--- src/rtl/gpio_pkg.sv ---
// Shared constants for the memory-mapped GPIO controller: register byte
// offsets inside the 256-byte window.
package gpio_pkg;

  localparam int unsigned GPIO_WINDOW_BYTES = 256;

  localparam logic [7:0] GPIO_OUT_OFS    = 8'h00;
  localparam logic [7:0] GPIO_DIR_OFS    = 8'h04;
  localparam logic [7:0] GPIO_IN_OFS     = 8'h08;
  localparam logic [7:0] GPIO_SET_OFS    = 8'h0C;
  localparam logic [7:0] GPIO_CLR_OFS    = 8'h10;
  localparam logic [7:0] GPIO_IRQ_EN_OFS = 8'h14;
  localparam logic [7:0] GPIO_EDGE_OFS   = 8'h18;
  localparam logic [7:0] GPIO_STATUS_OFS = 8'h1C;

endpackage

--- src/rtl/gpio_sync.sv ---
// Multi-stage flop chain bringing asynchronous pad inputs into the clock
// domain; the last stage is the synchronised value.
module gpio_sync
  import gpio_pkg::*;
#(
  parameter int WIDTH       = 8,
  parameter int SYNC_STAGES = 2
) (
  input  logic             clk,
  input  logic             rst_n,
  input  logic [WIDTH-1:0] d,
  output logic [WIDTH-1:0] q
);

  logic [WIDTH-1:0] chain [SYNC_STAGES];

  always_ff @(posedge clk or negedge rst_n) begin
    if (!rst_n) begin
      for (int i = 0; i < SYNC_STAGES; i++) chain[i] <= '0;
    end else begin
      chain[0] <= d;
      for (int i = 1; i < SYNC_STAGES; i++) chain[i] <= chain[i-1];
    end
  end

  assign q = chain[SYNC_STAGES-1];

endmodule

--- src/rtl/gpio_ctrl.sv ---
// Memory-mapped GPIO controller: window decode, register file, atomic
// set/clear, synchronised inputs with edge-latched status and interrupt.
module gpio_ctrl
  import gpio_pkg::*;
#(
  parameter int          WIDTH       = 8,
  parameter logic [31:0] BASE_ADDR   = 32'hFFFF_0000,
  parameter int          SYNC_STAGES = 2
) (
  input  logic             clk,
  input  logic             rst_n,
  input  logic [31:0]      addr,
  input  logic [31:0]      wdata,
  input  logic             wr_en,
  input  logic             rd_en,
  output logic [31:0]      rdata,
  output logic             rd_valid,
  input  logic [WIDTH-1:0] gpio_in,
  output logic [WIDTH-1:0] gpio_out,
  output logic [WIDTH-1:0] gpio_oe,
  output logic             irq
);

  logic             hit;
  logic             wr_hit;
  logic             rd_hit;
  logic [7:0]       reg_ofs;
  logic [WIDTH-1:0] wval;
  logic [WIDTH-1:0] out_reg;
  logic [WIDTH-1:0] dir_reg;
  logic [WIDTH-1:0] ien_reg;
  logic [WIDTH-1:0] edge_reg;
  logic [WIDTH-1:0] status_reg;
  logic [WIDTH-1:0] in_sync;
  logic [WIDTH-1:0] in_prev;
  logic [WIDTH-1:0] events;
  logic [WIDTH-1:0] w1c;
  logic [31:0]      rd_word;
  logic             unused_bits;

  assign hit         = (addr[31:8] == BASE_ADDR[31:8]);
  assign wr_hit      = wr_en && hit;
  assign rd_hit      = rd_en && hit;
  assign reg_ofs     = {addr[7:2], 2'b00};
  assign wval        = wdata[WIDTH-1:0];
  assign unused_bits = ^{addr[1:0], wdata};

  gpio_sync #(
    .WIDTH       (WIDTH),
    .SYNC_STAGES (SYNC_STAGES)
  ) u_sync (
    .clk   (clk),
    .rst_n (rst_n),
    .d     (gpio_in),
    .q     (in_sync)
  );

  // EDGE bit selects falling (1) or rising (0) per pin
  assign events = (in_sync & ~in_prev & ~edge_reg) | (~in_sync & in_prev & edge_reg);
  assign w1c    = (wr_hit && reg_ofs == GPIO_STATUS_OFS) ? wval : '0;

  always_ff @(posedge clk or negedge rst_n) begin
    if (!rst_n) begin
      out_reg  <= '0;
      dir_reg  <= '0;
      ien_reg  <= '0;
      edge_reg <= '0;
    end else if (wr_hit) begin
      case (reg_ofs)
        GPIO_OUT_OFS:    out_reg  <= wval;
        GPIO_DIR_OFS:    dir_reg  <= wval;
        GPIO_SET_OFS:    out_reg  <= out_reg | wval;
        GPIO_CLR_OFS:    out_reg  <= out_reg & ~wval;
        GPIO_IRQ_EN_OFS: ien_reg  <= wval;
        GPIO_EDGE_OFS:   edge_reg <= wval;
        default: ;
      endcase
    end
  end

  // A fresh event on a bit overrides a W1C of that bit in the same cycle
  always_ff @(posedge clk or negedge rst_n) begin
    if (!rst_n) begin
      status_reg <= '0;
      in_prev    <= '0;
      irq        <= 1'b0;
    end else begin
      status_reg <= (status_reg & ~w1c) | events;
      in_prev    <= in_sync;
      irq        <= |(status_reg & ien_reg);
    end
  end

  always_comb begin
    rd_word = '0;
    case (reg_ofs)
      GPIO_OUT_OFS:    rd_word[WIDTH-1:0] = out_reg;
      GPIO_DIR_OFS:    rd_word[WIDTH-1:0] = dir_reg;
      GPIO_IN_OFS:     rd_word[WIDTH-1:0] = in_sync;
      GPIO_IRQ_EN_OFS: rd_word[WIDTH-1:0] = ien_reg;
      GPIO_EDGE_OFS:   rd_word[WIDTH-1:0] = edge_reg;
      GPIO_STATUS_OFS: rd_word[WIDTH-1:0] = status_reg;
      default: ;
    endcase
  end

  always_ff @(posedge clk or negedge rst_n) begin
    if (!rst_n) begin
      rdata    <= '0;
      rd_valid <= 1'b0;
    end else begin
      rd_valid <= rd_hit;
      if (rd_hit) rdata <= rd_word;
    end
  end

  assign gpio_out = out_reg;
  assign gpio_oe  = dir_reg;

endmodule

--- config.mk ---
export PLATFORM = asap7
export DESIGN_NAME = gpio_ctrl
export DESIGN_NICKNAME = d
export VERILOG_FILES = /design/src/rtl/gpio_pkg.sv /design/src/rtl/gpio_sync.sv /design/src/rtl/gpio_ctrl.sv
export SDC_FILE = /design/constraint.sdc
export NUM_CORES = 1
export LEC_CHECK = 0
export BUFFER_PORTS_ARGS = -buffer_cell BUFx2_ASAP7_75t_R
export CELL_PAD_IN_SITES_DETAIL_PLACEMENT = 1
export CELL_PAD_IN_SITES_GLOBAL_PLACEMENT = 1
export CORE_ASPECT_RATIO = 1.4
export CORE_UTILIZATION = 35
export CORNER = TC
export DETAILED_ROUTE_END_ITERATION = 7
export GPL_ROUTABILITY_DRIVEN = 0
export PLACE_DENSITY_LB_ADDON = 0.12
export SYNTH_ARGS = -nofsm -noshare
export SYNTH_HDL_FRONTEND = slang
export SYNTH_SLANG_ARGS = --single-unit
--- constraint.sdc ---
# times in ps, capacitances in fF
create_clock -name clk -period 520 [get_ports clk]
set_input_delay 26 -clock clk [delete_from_list [all_inputs] [get_ports clk]]
set_output_delay 26 -clock clk [all_outputs]
set_load 2 [all_outputs]
==> metrics.txt, run 1 <==
# TYPE chip_impl_metric gauge
chip_impl_metric{name="routedWlPerCell",unit="µm"} 2.19
chip_impl_metric{name="post-place-ws",unit="ps"} 196
chip_impl_metric{name="flow.area_growth_from_synthesis",unit="%"} 23.5
chip_impl_metric{name="cell_row_count",unit=""} 55
chip_impl_metric{name="place.detailed.hpwl",unit="mm"} 1.02
chip_impl_metric{name="worst_endpoint_required_time",unit="ps"} 578
chip_impl_metric{name="synth-warning-count",unit=""} 1
chip_impl_metric{name="async_flop_share",unit="%"} 100
chip_impl_info{name="combinational_family_with_the_most_area_after_synthesis",value="compound AO/OA/AOI/OAI gates"} 1
chip_impl_metric{name="power_density",unit="mW/mm²"} 3760
chip_impl_info{name="timing.critical_path.from_type",value="input port"} 1
chip_impl_metric{name="drt-m2-wl",unit="µm"} 529
chip_impl_metric{name="post_route_cells_drive_above_1_share",unit="%"} 32.6
chip_impl_metric{name="grt_pass1_vias",unit=""} 4271
chip_impl_metric{name="grtUsageTotal",unit="%"} 8.40
chip_impl_info{name="critical_path.cell_chain",value="BUFx2 > OR3x1 > NOR2x1 > AO22x1 > AOI221x1 > AO221x1"} 1
chip_impl_metric{name="first_pass_grt_wire_length",unit="mm"} 2.23
chip_impl_metric{name="vdd_ir_drop_max",unit="V"} 0.00123
chip_impl_metric{name="detailedRoute.firstPassIterationCount",unit=""} 3
chip_impl_info{name="min_path_type",value="in2async"} 1
chip_impl_metric{name="internal_power",unit="mW"} 0.177
chip_impl_metric{name="static_leakage_power",unit="nW"} 48.0
chip_impl_info{name="violations_in_the_final_reports",value="hold timing"} 1
chip_impl_metric{name="cts_resized",unit=""} 0
chip_impl_metric{name="setup_viol_count_final",unit=""} 0
chip_impl_metric{name="max_slew_margin",unit="%"} 32.8
chip_impl_metric{name="worst_hold_slack",unit="ps"} -2.17
chip_impl_metric{name="netlist_area",unit="µm²"} 55.9
chip_impl_info{name="grt_setup_unrepaired",value="no"} 1
chip_impl_metric{name="fin_worst_skew",unit="ps"} 4.17
chip_impl_metric{name="clock_latency",unit="ps"} 64
chip_impl_info{name="critPathCaptureType",value="flop"} 1
chip_impl_info{name="cts-root-buf",value="BUFx4_ASAP7_75t_R"} 1
chip_impl_metric{name="achievable-frequency",unit="GHz"} 3.86
chip_impl_metric{name="clock_power_share",unit="%"} 40.9
chip_impl_metric{name="fin_crit_period",unit="ps"} 259
chip_impl_metric{name="finalWirelength",unit="mm"} 1.45
chip_impl_metric{name="route.m4.wl",unit="µm"} 112
chip_impl_metric{name="share_comb_of_total_power",unit="%"} 12.1
chip_impl_metric{name="dieArea",unit="µm²"} 215
chip_impl_metric{name="m3_length",unit="µm"} 754
chip_impl_metric{name="port_buffers",unit=""} 75
chip_impl_metric{name="crit_arrival",unit="ps"} 317
chip_impl_info{name="top_family_by_delay_on_critical_path",value="compound AO/OA/AOI/OAI gates"} 1
chip_impl_metric{name="yosysSeqAreaShare",unit="%"} 50.2
chip_impl_metric{name="worst_setup_hold_path_clk_slew",unit="ps"} 23
chip_impl_metric{name="final_antenna_diode_count",unit=""} 0
chip_impl_metric{name="placeable_area",unit="µm²"} 158
chip_impl_info{name="regToRegStartpoint",value="u_sync.q[2]"} 1
chip_impl_metric{name="hold_buffers",unit=""} 32
chip_impl_metric{name="cts_num_sinks",unit=""} 74
chip_impl_metric{name="worstPathBufferInverterCount",unit=""} 1
chip_impl_metric{name="postLayoutSetupSlackWorst",unit="ps"} 261
chip_impl_info{name="dominantRegCellSynth",value="DFFASRHQNx1_ASAP7_75t_R"} 1
chip_impl_info{name="run_status",value="finished with violations"} 1
chip_impl_metric{name="nNetsFinal",unit=""} 623
chip_impl_metric{name="syn_area_per_cell",unit="µm²"} 0.149
chip_impl_metric{name="fin_tns_setup",unit="ps"} 0
chip_impl_metric{name="detail-route-antenna-nets",unit=""} 0
chip_impl_info{name="crit_type",value="in2reg"} 1
chip_impl_metric{name="dieWidth",unit="µm"} 12.7
chip_impl_metric{name="synth-compound-area-share",unit="%"} 22.7
chip_impl_metric{name="synth_seq_cells",unit=""} 74
chip_impl_metric{name="post_synth_xor_area_fraction",unit="%"} 0
chip_impl_metric{name="worst-path-max-fanout",unit=""} 11
chip_impl_metric{name="cap_viol_max_count",unit=""} 0
chip_impl_metric{name="power.switching_fraction",unit="%"} 31.9
chip_impl_metric{name="detailroute.via_count",unit=""} 4330
chip_impl_metric{name="maxSlewViolCount",unit=""} 0
chip_impl_metric{name="detail_route.vias_per_cell",unit=""} 6.54
chip_impl_metric{name="worst-slew-pin-transition",unit="ps"} 215
chip_impl_metric{name="io_pins",unit=""} 126
chip_impl_metric{name="pin_count_of_the_biggest_net_entering_global_routing",unit=""} 46
chip_impl_metric{name="hold_viol",unit=""} 2
chip_impl_metric{name="synthAdderAreaFrac",unit="%"} 0
chip_impl_info{name="startpoint",value="addr[7]"} 1
chip_impl_metric{name="start_util",unit="%"} 35.4
chip_impl_info{name="tritoncts_clock_tree",value="done"} 1
chip_impl_metric{name="die-height",unit="µm"} 16.9
chip_impl_metric{name="final_routed_drc_violation_total",unit=""} 0
chip_impl_info{name="crit_path_top_delay_cell",value="AO22x1_ASAP7_75t_R"} 1
chip_impl_metric{name="cts_setup_buffers",unit=""} 0
chip_impl_metric{name="cts_inserted_buffers",unit=""} 9
chip_impl_metric{name="synthesis.instances",unit=""} 376
chip_impl_metric{name="yosys.area_share.simple",unit="%"} 14.5
chip_impl_metric{name="cts_htree_levels",unit=""} 3
chip_impl_metric{name="ctsLongestPathBuffers",unit=""} 2
chip_impl_metric{name="synth_cell_types",unit=""} 31
chip_impl_metric{name="final.period_utilization",unit="%"} 49.8
chip_impl_metric{name="power_dissipated_by_switching_net_loads",unit="mW"} 0.0828
chip_impl_metric{name="critPathMaxStageDelay",unit="ps"} 84
chip_impl_metric{name="grt.overflow.total",unit=""} 0
chip_impl_metric{name="share_seq_of_total_power",unit="%"} 47.0
chip_impl_metric{name="detailedRoute.firstIterationViolations",unit=""} 96
==> per-stage QoR <==
step | utilization, % | hold WS, ps | power [mW] | cells | cell area (µm²)
2_1_floorplan | - | 4.84 | 0.144 | 472 | 60.1
3_3_place_gp | 41.2 | 31.4 | 0.153 | 614 | 65.1
3_5_place_dp | 41.2 | 31.5 | 0.153 | 614 | 65.1
4_1_cts | 43.7 | 1.21 | 0.261 | 662 | 69.0
5_1_grt | 43.7 | 2.02 | 0.269 | 662 | 69.0
6_report | 43.7 | -2.17 | 0.260 | 662 | 69.0
==> path summary, 6_finish.rpt <==
kind	to	slack (ps)	depth (start not counted)
worst min register to register	u_sync.q[3]	46	1
worst max register to register	status_reg[2]	330	4
worst min-delay path	rdata[0]	-2	1
worst max-delay path	gpio_out[2]	261	6
min in group clk	gpio_out[3]	9	3
max in group asynchronous	gpio_oe[7]	404	2
==> kinds of logic (layout without fill, tap and decap cells) <==
kind of cell,after synthesis,after routing
AO/OA/AOI/OAI,98,98
buffers and inverters,119,199
flip-flops,74,74
other,2,98
AND/OR/NAND/NOR,83,83
==> power by group through the flow <==
stage	Combinational, mW	Clock (mW)	Sequential, mW
after floorplan	0.0184	0	0.126
after global placement	0.0268	0	0.126
after detailed placement	0.0271	0	0.126
after CTS	0.0311	0.108	0.122
after global routing	0.0336	0.113	0.122
final	0.0314	0.106	0.122
==> cells in the final DEF, fill, tap and decap left out <==
cell,count
OA22x2_ASAP7_75t_R,8
AND4x1_ASAP7_75t_R,6
AND3x2_ASAP7_75t_R,1
OR3x1_ASAP7_75t_R,22
OA211x2_ASAP7_75t_R,12
NOR2x1_ASAP7_75t_R,3
BUFx2_ASAP7_75t_R,109
INVx4_ASAP7_75t_R,2
AO22x1_ASAP7_75t_R,1
OR4x2_ASAP7_75t_R,1
INVx1_ASAP7_75t_R,75
INVx3_ASAP7_75t_R,2
AOI22x1_ASAP7_75t_R,4
DFFASRHQNx1_ASAP7_75t_R,74
BUFx3_ASAP7_75t_R,1
AO21x1_ASAP7_75t_R,4
OR2x2_ASAP7_75t_R,4
AND3x1_ASAP7_75t_R,6
NOR3x1_ASAP7_75t_R,1
TIELOx1_ASAP7_75t_R,24
BUFx4_ASAP7_75t_R,9
NAND2x1_ASAP7_75t_R,3
AO221x1_ASAP7_75t_R,8
OAI22x1_ASAP7_75t_R,16
TIEHIx1_ASAP7_75t_R,74
AND2x2_ASAP7_75t_R,1
AND5x1_ASAP7_75t_R,3
NAND3x1_ASAP7_75t_R,1
BUFx8_ASAP7_75t_R,1
OR4x1_ASAP7_75t_R,31
AOI221x1_ASAP7_75t_R,8
OAI21x1_ASAP7_75t_R,8
OA21x2_ASAP7_75t_R,29
==> layout make-up <==
type | instances | area, µm²
Fill cell | 1059 | 89.0
Sequential cell | 74 | 28.1
Multi-Input combinational cell | 181 | 20.7
Timing Repair Buffer | 108 | 7.89
Tie cell | 98 | 4.29
Inverter | 75 | 3.28
Tap cell | 110 | 3.21
Clock buffer | 12 | 1.24
Clock inverter | 4 | 0.321
==> synthesized netlist by cell type, types with 2 or more instances <==
cell type | number | area share [%]
INVx1_ASAP7_75t_R | 75 | 5.9
OAI21x1_ASAP7_75t_R | 8 | 1.7
OA22x2_ASAP7_75t_R | 8 | 2.1
AOI22x1_ASAP7_75t_R | 4 | 1.0
AND3x1_ASAP7_75t_R | 6 | 0.94
BUFx6f_ASAP7_75t_R | 6 | 1.6
DFFASRHQNx1_ASAP7_75t_R | 74 | 50
OR2x2_ASAP7_75t_R | 4 | 0.63
BUFx2_ASAP7_75t_R | 35 | 4.6
AND5x1_ASAP7_75t_R | 3 | 0.63
OA21x2_ASAP7_75t_R | 29 | 5.3
AOI221x1_ASAP7_75t_R | 8 | 2.9
NAND2x1_ASAP7_75t_R | 3 | 0.47
AO21x1_ASAP7_75t_R | 4 | 0.63
OR4x1_ASAP7_75t_R | 31 | 5.7
OAI22x1_ASAP7_75t_R | 16 | 4.2
OA211x2_ASAP7_75t_R | 12 | 2.5
AND4x1_ASAP7_75t_R | 6 | 1.1
OR3x1_ASAP7_75t_R | 22 | 3.4
NOR2x1_ASAP7_75t_R | 3 | 0.47
BUFx3_ASAP7_75t_R | 2 | 0.31
AO221x1_ASAP7_75t_R | 8 | 2.1
==> metal layers <==
metal	up-vias	share of wire, %	track usage (%)
M1	1541	-	-
M2	2484	37	17.4
M7	-	0	0
M4	52	7.7	2.84
M3	253	52	18.2
M5	0	3.7	2.36
M6	0	0	0
Power figures use the tool's default switching activity.
==> run 2, diff against run 1 <==
clock period = 220 ps   (was 520 ps; I/O delays follow)
==> run 2 against run 1 <==
The flow now finishes without violations. Clock-buffer cell count unchanged. Sequential cell count stayed put. Die area unchanged. First-iteration DRC count rose by 16%. Largest power group unchanged. Register-to-register slack worse by 300 ps.
==> metrics.txt, run 2 (same netlist as run 1, synthesis figures left out) <==
# TYPE chip_impl_metric gauge
chip_impl_info{name="run_status",value="finished, final reports clean"} 1
chip_impl_metric{name="cts_resized",unit=""} 0
chip_impl_metric{name="cts_inserted_buffers",unit=""} 9
chip_impl_info{name="critical_path.cell_chain",value="INVx1 > BUFx2"} 1
chip_impl_metric{name="fin_worst_skew",unit="ps"} 4.65
chip_impl_metric{name="worst_hold_slack",unit="ps"} 2.04
chip_impl_metric{name="vdd_ir_drop_max",unit="V"} 0.00379
chip_impl_metric{name="clock_latency",unit="ps"} 66
chip_impl_metric{name="place.detailed.hpwl",unit="mm"} 1.16
chip_impl_metric{name="static_leakage_power",unit="nW"} 60.9
chip_impl_info{name="crit_type",value="reg2out"} 1
chip_impl_metric{name="routedWlPerCell",unit="µm"} 2.20
chip_impl_metric{name="finalWirelength",unit="mm"} 1.61
chip_impl_info{name="min_path_type",value="in2reg"} 1
chip_impl_metric{name="final.period_utilization",unit="%"} 89.7
chip_impl_info{name="tritoncts_clock_tree",value="done"} 1
chip_impl_metric{name="detail-route-antenna-nets",unit=""} 0
chip_impl_metric{name="hold_buffers",unit=""} 54
chip_impl_metric{name="pin_count_of_the_biggest_net_entering_global_routing",unit=""} 33
chip_impl_metric{name="final_routed_drc_violation_total",unit=""} 0
chip_impl_metric{name="power_density",unit="mW/mm²"} 8790
chip_impl_metric{name="placeable_area",unit="µm²"} 158
chip_impl_metric{name="post_route_cells_drive_above_1_share",unit="%"} 40.0
chip_impl_metric{name="fin_tns_setup",unit="ps"} 0
chip_impl_metric{name="hold_viol",unit=""} 0
chip_impl_metric{name="grtUsageTotal",unit="%"} 9.26
chip_impl_info{name="crit_path_top_delay_cell",value="DFFASRHQNx1_ASAP7_75t_R"} 1
chip_impl_metric{name="dieArea",unit="µm²"} 215
chip_impl_metric{name="fin_crit_period",unit="ps"} 197
chip_impl_metric{name="port_buffers",unit=""} 75
chip_impl_metric{name="detailedRoute.firstIterationViolations",unit=""} 111
chip_impl_metric{name="detailroute.via_count",unit=""} 4546
chip_impl_metric{name="detail_route.vias_per_cell",unit=""} 6.23
chip_impl_metric{name="nNetsFinal",unit=""} 691
chip_impl_metric{name="grt.overflow.total",unit=""} 0
chip_impl_metric{name="max_slew_margin",unit="%"} 74.3
chip_impl_metric{name="setup_viol_count_final",unit=""} 0
chip_impl_metric{name="postLayoutSetupSlackWorst",unit="ps"} 22.6
chip_impl_metric{name="achievable-frequency",unit="GHz"} 5.07
chip_impl_metric{name="cts_num_sinks",unit=""} 74
chip_impl_info{name="timing.critical_path.from_type",value="flop"} 1
chip_impl_metric{name="worst_setup_hold_path_clk_slew",unit="ps"} 25
chip_impl_info{name="mostFrequentLayoutCells",value="BUFx2_ASAP7_75t_R (130), INVx1_ASAP7_75t_R (75), DFFASRHQNx1_ASAP7_75t_R (74), TIEHIx1_ASAP7_75t_R (74), BUFx3_ASAP7_75t_R (33)"} 1
chip_impl_metric{name="cap_viol_max_count",unit=""} 0
chip_impl_metric{name="worst_endpoint_required_time",unit="ps"} 209
chip_impl_metric{name="worst-slew-pin-transition",unit="ps"} 82.4
chip_impl_metric{name="worst-path-max-fanout",unit=""} 3
chip_impl_metric{name="critPathMaxStageDelay",unit="ps"} 73
chip_impl_metric{name="io_pins",unit=""} 126
chip_impl_metric{name="first_pass_grt_wire_length",unit="mm"} 2.44
chip_impl_metric{name="grt_pass1_vias",unit=""} 4618
chip_impl_info{name="most_common_cell_after_layout_fill_and_taps_aside",value="BUFx2_ASAP7_75t_R"} 1
chip_impl_metric{name="final_antenna_diode_count",unit=""} 0
chip_impl_info{name="critPathCaptureType",value="output pin"} 1
chip_impl_metric{name="cts_setup_buffers",unit=""} 0
chip_impl_metric{name="flow.area_growth_from_synthesis",unit="%"} 35.5
chip_impl_metric{name="die-height",unit="µm"} 16.9
chip_impl_metric{name="crit_arrival",unit="ps"} 186
chip_impl_metric{name="detailedRoute.firstPassIterationCount",unit=""} 4
chip_impl_metric{name="post-layout-total-power",unit="mW"} 0.665
chip_impl_metric{name="maxSlewViolCount",unit=""} 0
chip_impl_metric{name="cts_htree_levels",unit=""} 3
chip_impl_info{name="cts-root-buf",value="BUFx4_ASAP7_75t_R"} 1
chip_impl_metric{name="ctsLongestPathBuffers",unit=""} 2
chip_impl_metric{name="start_util",unit="%"} 35.4
chip_impl_metric{name="cell_row_count",unit=""} 55
chip_impl_metric{name="dieWidth",unit="µm"} 12.7
chip_impl_info{name="grt_setup_unrepaired",value="no"} 1
chip_impl_metric{name="post-place-ws",unit="ps"} -40.6
## run 2: worst max-delay path: cells and delay by family (launching register included)
kind     cells  cell delay (ps)
buf+inv      2               48
flops        1               73
## run 2: area by class of cell
type | instances | area (µm²)
clock buffers | 12 | 1.47
clock inverters | 4 | 0.394
fillers | 1104 | 82.3
inverters | 75 | 3.28
multi-input cells | 181 | 20.7
flip-flops and latches | 74 | 28.1
well taps | 110 | 3.21
tie cells | 98 | 4.29
repair buffers | 176 | 14.3
## run 2: power by group
part           switching, mW  total (mW)  internal (mW)  leakage (nW)
clock network          0.156       0.289          0.133          2.34
logic                 0.0501      0.0878         0.0377          45.9
registers            0.00430       0.289          0.284          12.7
## run 2: per-stage QoR
step / cells / util, % / cell area [µm²]
CTS: 729 / 47.9 / 75.6
floorplan: 472 / - / 60.1
global route: 730 / 47.9 / 75.7
detailed placement: 659 / 44.2 / 69.8
global placement: 659 / 44.2 / 69.8
finish: 730 / 47.9 / 75.7
## run 2: routing by layer
layer	track usage, %	share of wire [%]	routed length, µm
M6	0	0	0
M7	0	0	0
M5	3.16	4.9	78
M2	19.6	37	598
M4	2.13	5.9	95
M3	20.2	52	836
## run 2: worst paths after layout
kind	slack (ps)	end	from	depth (start not counted)
max in group asynchronous	169	irq	rst_n	5
setup / recovery	23	gpio_out[5]	gpio_out[5]	2
min in group asynchronous	12	u_sync.q[1]	rst_n	5
hold reg to reg	46	u_sync.q[2]	u_sync.chain[10]	1
setup reg to reg	33	status_reg[2]	u_sync.q[2]	4
hold / removal	2	status_reg[7]	wdata[7]	4
==> run 3, diff against run 2 <==
CORE_MARGIN = 0.75   (was default)
clock period = 240 ps   (was 220 ps; I/O delays follow)
==> run 3 against run 2 <==
Global-route usage is 0.24 points higher. Non-clock buffer count is 16 lower. Core utilization is 1.0 points lower. Clock power is 15% lower. Total power is 11% lower. Critical path type is now in2reg. Critical endpoint is now rdata[3].
==> metrics.txt, run 3 (same netlist as run 1, synthesis figures left out) <==
# TYPE chip_impl_metric gauge
chip_impl_metric{name="pin_count_of_the_biggest_net_entering_global_routing",unit=""} 36
chip_impl_metric{name="postLayoutSetupSlackWorst",unit="ps"} 31.6
chip_impl_metric{name="post_route_cells_drive_above_1_share",unit="%"} 38.4
chip_impl_metric{name="final_routed_drc_violation_total",unit=""} 0
chip_impl_info{name="worstHoldEndpoint",value="status_reg[7]"} 1
chip_impl_metric{name="finalWirelength",unit="mm"} 1.53
chip_impl_metric{name="grt.overflow.total",unit=""} 0
chip_impl_metric{name="detailedRoute.firstPassIterationCount",unit=""} 4
chip_impl_metric{name="start_util",unit="%"} 35.4
chip_impl_metric{name="crit_arrival",unit="ps"} 252
chip_impl_info{name="run_status",value="finished, final reports clean"} 1
chip_impl_metric{name="fin_tns_setup",unit="ps"} 0
chip_impl_metric{name="clock_latency",unit="ps"} 64
chip_impl_metric{name="port_buffers",unit=""} 75
chip_impl_metric{name="nNetsFinal",unit=""} 675
chip_impl_metric{name="flow.area_growth_from_synthesis",unit="%"} 32.6
chip_impl_metric{name="detail-route-antenna-nets",unit=""} 0
chip_impl_metric{name="detailedRoute.firstIterationViolations",unit=""} 88
chip_impl_metric{name="placedInstanceArea",unit="µm²"} 68.4
chip_impl_metric{name="max_slew_margin",unit="%"} 76.2
chip_impl_metric{name="achievable-frequency",unit="GHz"} 4.80
chip_impl_info{name="timing.critical_path.from_type",value="input port"} 1
chip_impl_info{name="timing.hold.worst.start",value="wdata[7]"} 1
chip_impl_metric{name="fin_worst_skew",unit="ps"} 4.12
chip_impl_metric{name="maxSlewViolCount",unit=""} 0
chip_impl_metric{name="routedWlPerCell",unit="µm"} 2.14
chip_impl_metric{name="static_leakage_power",unit="nW"} 57.8
chip_impl_metric{name="detailroute.via_count",unit=""} 4604
chip_impl_metric{name="ctsLongestPathBuffers",unit=""} 2
chip_impl_metric{name="power_density",unit="mW/mm²"} 7950
chip_impl_metric{name="cell_row_count",unit=""} 55
chip_impl_metric{name="nFillCells",unit=""} 1098
chip_impl_metric{name="postLayoutCellArea",unit="µm²"} 74.1
chip_impl_info{name="crit_path_top_delay_cell",value="OR4x1_ASAP7_75t_R"} 1
chip_impl_metric{name="worst-path-max-fanout",unit=""} 7
chip_impl_metric{name="grtUsageTotal",unit="%"} 9.49
chip_impl_metric{name="cap_viol_max_count",unit=""} 0
chip_impl_metric{name="hold_viol",unit=""} 0
chip_impl_metric{name="post-place-ws",unit="ps"} -38.5
chip_impl_info{name="cts-root-buf",value="BUFx4_ASAP7_75t_R"} 1
chip_impl_metric{name="cts_num_sinks",unit=""} 74
chip_impl_metric{name="critPathMaxStageDelay",unit="ps"} 61
chip_impl_info{name="critical_path.cell_chain",value="BUFx2 > OR3x1 > BUFx3 > OR4x1 > OR2x2 > OA211x2 > AOI22x1"} 1
chip_impl_metric{name="first_pass_grt_wire_length",unit="mm"} 2.34
chip_impl_metric{name="worst_endpoint_required_time",unit="ps"} 283
chip_impl_metric{name="dieWidth",unit="µm"} 12.2
chip_impl_metric{name="final.period_utilization",unit="%"} 86.8
chip_impl_info{name="min_path_type",value="in2reg"} 1
chip_impl_info{name="tritoncts_clock_tree",value="done"} 1
chip_impl_metric{name="rr_worst_depth",unit=""} 4
chip_impl_metric{name="placeable_area",unit="µm²"} 158
chip_impl_info{name="crit_type",value="in2reg"} 1
chip_impl_metric{name="fin_crit_period",unit="ps"} 208
chip_impl_info{name="most_common_cell_after_layout_fill_and_taps_aside",value="BUFx2_ASAP7_75t_R"} 1
chip_impl_metric{name="io_pins",unit=""} 126
chip_impl_metric{name="dieArea",unit="µm²"} 200
chip_impl_metric{name="cts_inserted_buffers",unit=""} 9
chip_impl_metric{name="cts_htree_levels",unit=""} 3
chip_impl_metric{name="detail_route.vias_per_cell",unit=""} 6.45
chip_impl_metric{name="final_antenna_diode_count",unit=""} 0
chip_impl_metric{name="hold_depth",unit=""} 4
chip_impl_metric{name="vdd_ir_drop_max",unit="V"} 0.00341
chip_impl_metric{name="r2r_slack",unit="ps"} 55
chip_impl_metric{name="die-height",unit="µm"} 16.4
chip_impl_metric{name="worst_setup_hold_path_clk_slew",unit="ps"} 25
chip_impl_info{name="grt_setup_unrepaired",value="no"} 1
chip_impl_metric{name="cts_resized",unit=""} 0
chip_impl_info{name="critPathCaptureType",value="flop"} 1
chip_impl_metric{name="worst-slew-pin-transition",unit="ps"} 76.2
chip_impl_metric{name="place.detailed.hpwl",unit="mm"} 1.08
chip_impl_metric{name="grt_pass1_vias",unit=""} 4416
chip_impl_info{name="mostFrequentLayoutCells",value="BUFx2_ASAP7_75t_R (131), INVx1_ASAP7_75t_R (75), DFFASRHQNx1_ASAP7_75t_R (74), TIEHIx1_ASAP7_75t_R (74), OR4x1_ASAP7_75t_R (31)"} 1
chip_impl_info{name="reg2reg_to",value="status_reg[5]"} 1
chip_impl_metric{name="setup_viol_count_final",unit=""} 0
chip_impl_info{name="regToRegStartpoint",value="edge_reg[5]"} 1
-- run 3: changes by cell type in the layout (fill, tap and decap cells not counted) --
cell,change
BUFx3_ASAP7_75t_R,-14
INVx4_ASAP7_75t_R,-2
BUFx6f_ASAP7_75t_R,-1
BUFx8_ASAP7_75t_R,-1
INVx5_ASAP7_75t_R,-1
INVx3_ASAP7_75t_R,+2
BUFx2_ASAP7_75t_R,+1
-- run 3: layout make-up --
class / instances / area [µm²] / share of cell area [%]
Tie cell: 98 / 4.29 / 5.79
Clock buffer: 13 / 1.44 / 1.95
Timing Repair Buffer: 160 / 12.8 / 17.3
Multi-Input combinational cell: 181 / 20.7 / 28.0
Inverter: 75 / 3.28 / 4.43
Clock inverter: 3 / 0.262 / 0.354
Tap cell: 110 / 3.21 / 4.33
Sequential cell: 74 / 28.1 / 37.9
-- run 3: timing repair --
item / CTS / global route
hold endpoints to repair: 48 / 2
setup buffers: 0 / 0
hold buffers: 52 / 2
-- run 3: metrics by stage --
| stage | utilization (%) | hold WS (ps) | std cells | power (mW) |
|---|---|---|---|---|
| 2_1_floorplan | - | -9.16 | 472 | 0.312 |
| 3_3_place_gp | 43.3 | 17.4 | 644 | 0.334 |
| 3_5_place_dp | 43.3 | 17.5 | 644 | 0.335 |
| 4_1_cts | 46.8 | 0.734 | 712 | 0.591 |
| 5_1_grt | 46.9 | 1.55 | 714 | 0.609 |
| 6_report | 46.9 | 2.94 | 714 | 0.589 |
-- run 3: worst max-delay path: cells and delay by family --
kind | cells | cell delay [ps]
compound gates | 2 | 52
buf+inv | 2 | 44
simple gates | 3 | 140
-- run 3: worst max-delay path by stage --
stage,cells past startpoint,endpoint,start,slack (ps)
after floorplan,7,rdata[1],addr[7],10
after CTS,7,rdata[3],addr[7],35
after global routing,8,rdata[4],addr[7],31
after global placement,7,rdata[3],addr[7],-36
after detailed placement,7,rdata[3],addr[7],-39
final,7,rdata[3],addr[7],32
-- run 3: power breakdown --
part / leakage (nW) / internal (mW) / switching (mW) / total (mW)
registers: 12.7 / 0.261 / 0.00380 / 0.265
clock network: 2.06 / 0.113 / 0.134 / 0.247
logic: 43.0 / 0.0328 / 0.0447 / 0.0776
-- run 3: metal layers --
metal	wire (µm)	share of wire (%)	global-route usage, %
M2	558	37	19.7
M3	799	52	21.0
M4	122	8.0	2.86
M5	47	3.1	2.65
M6	0	0	0
M7	0	0	0
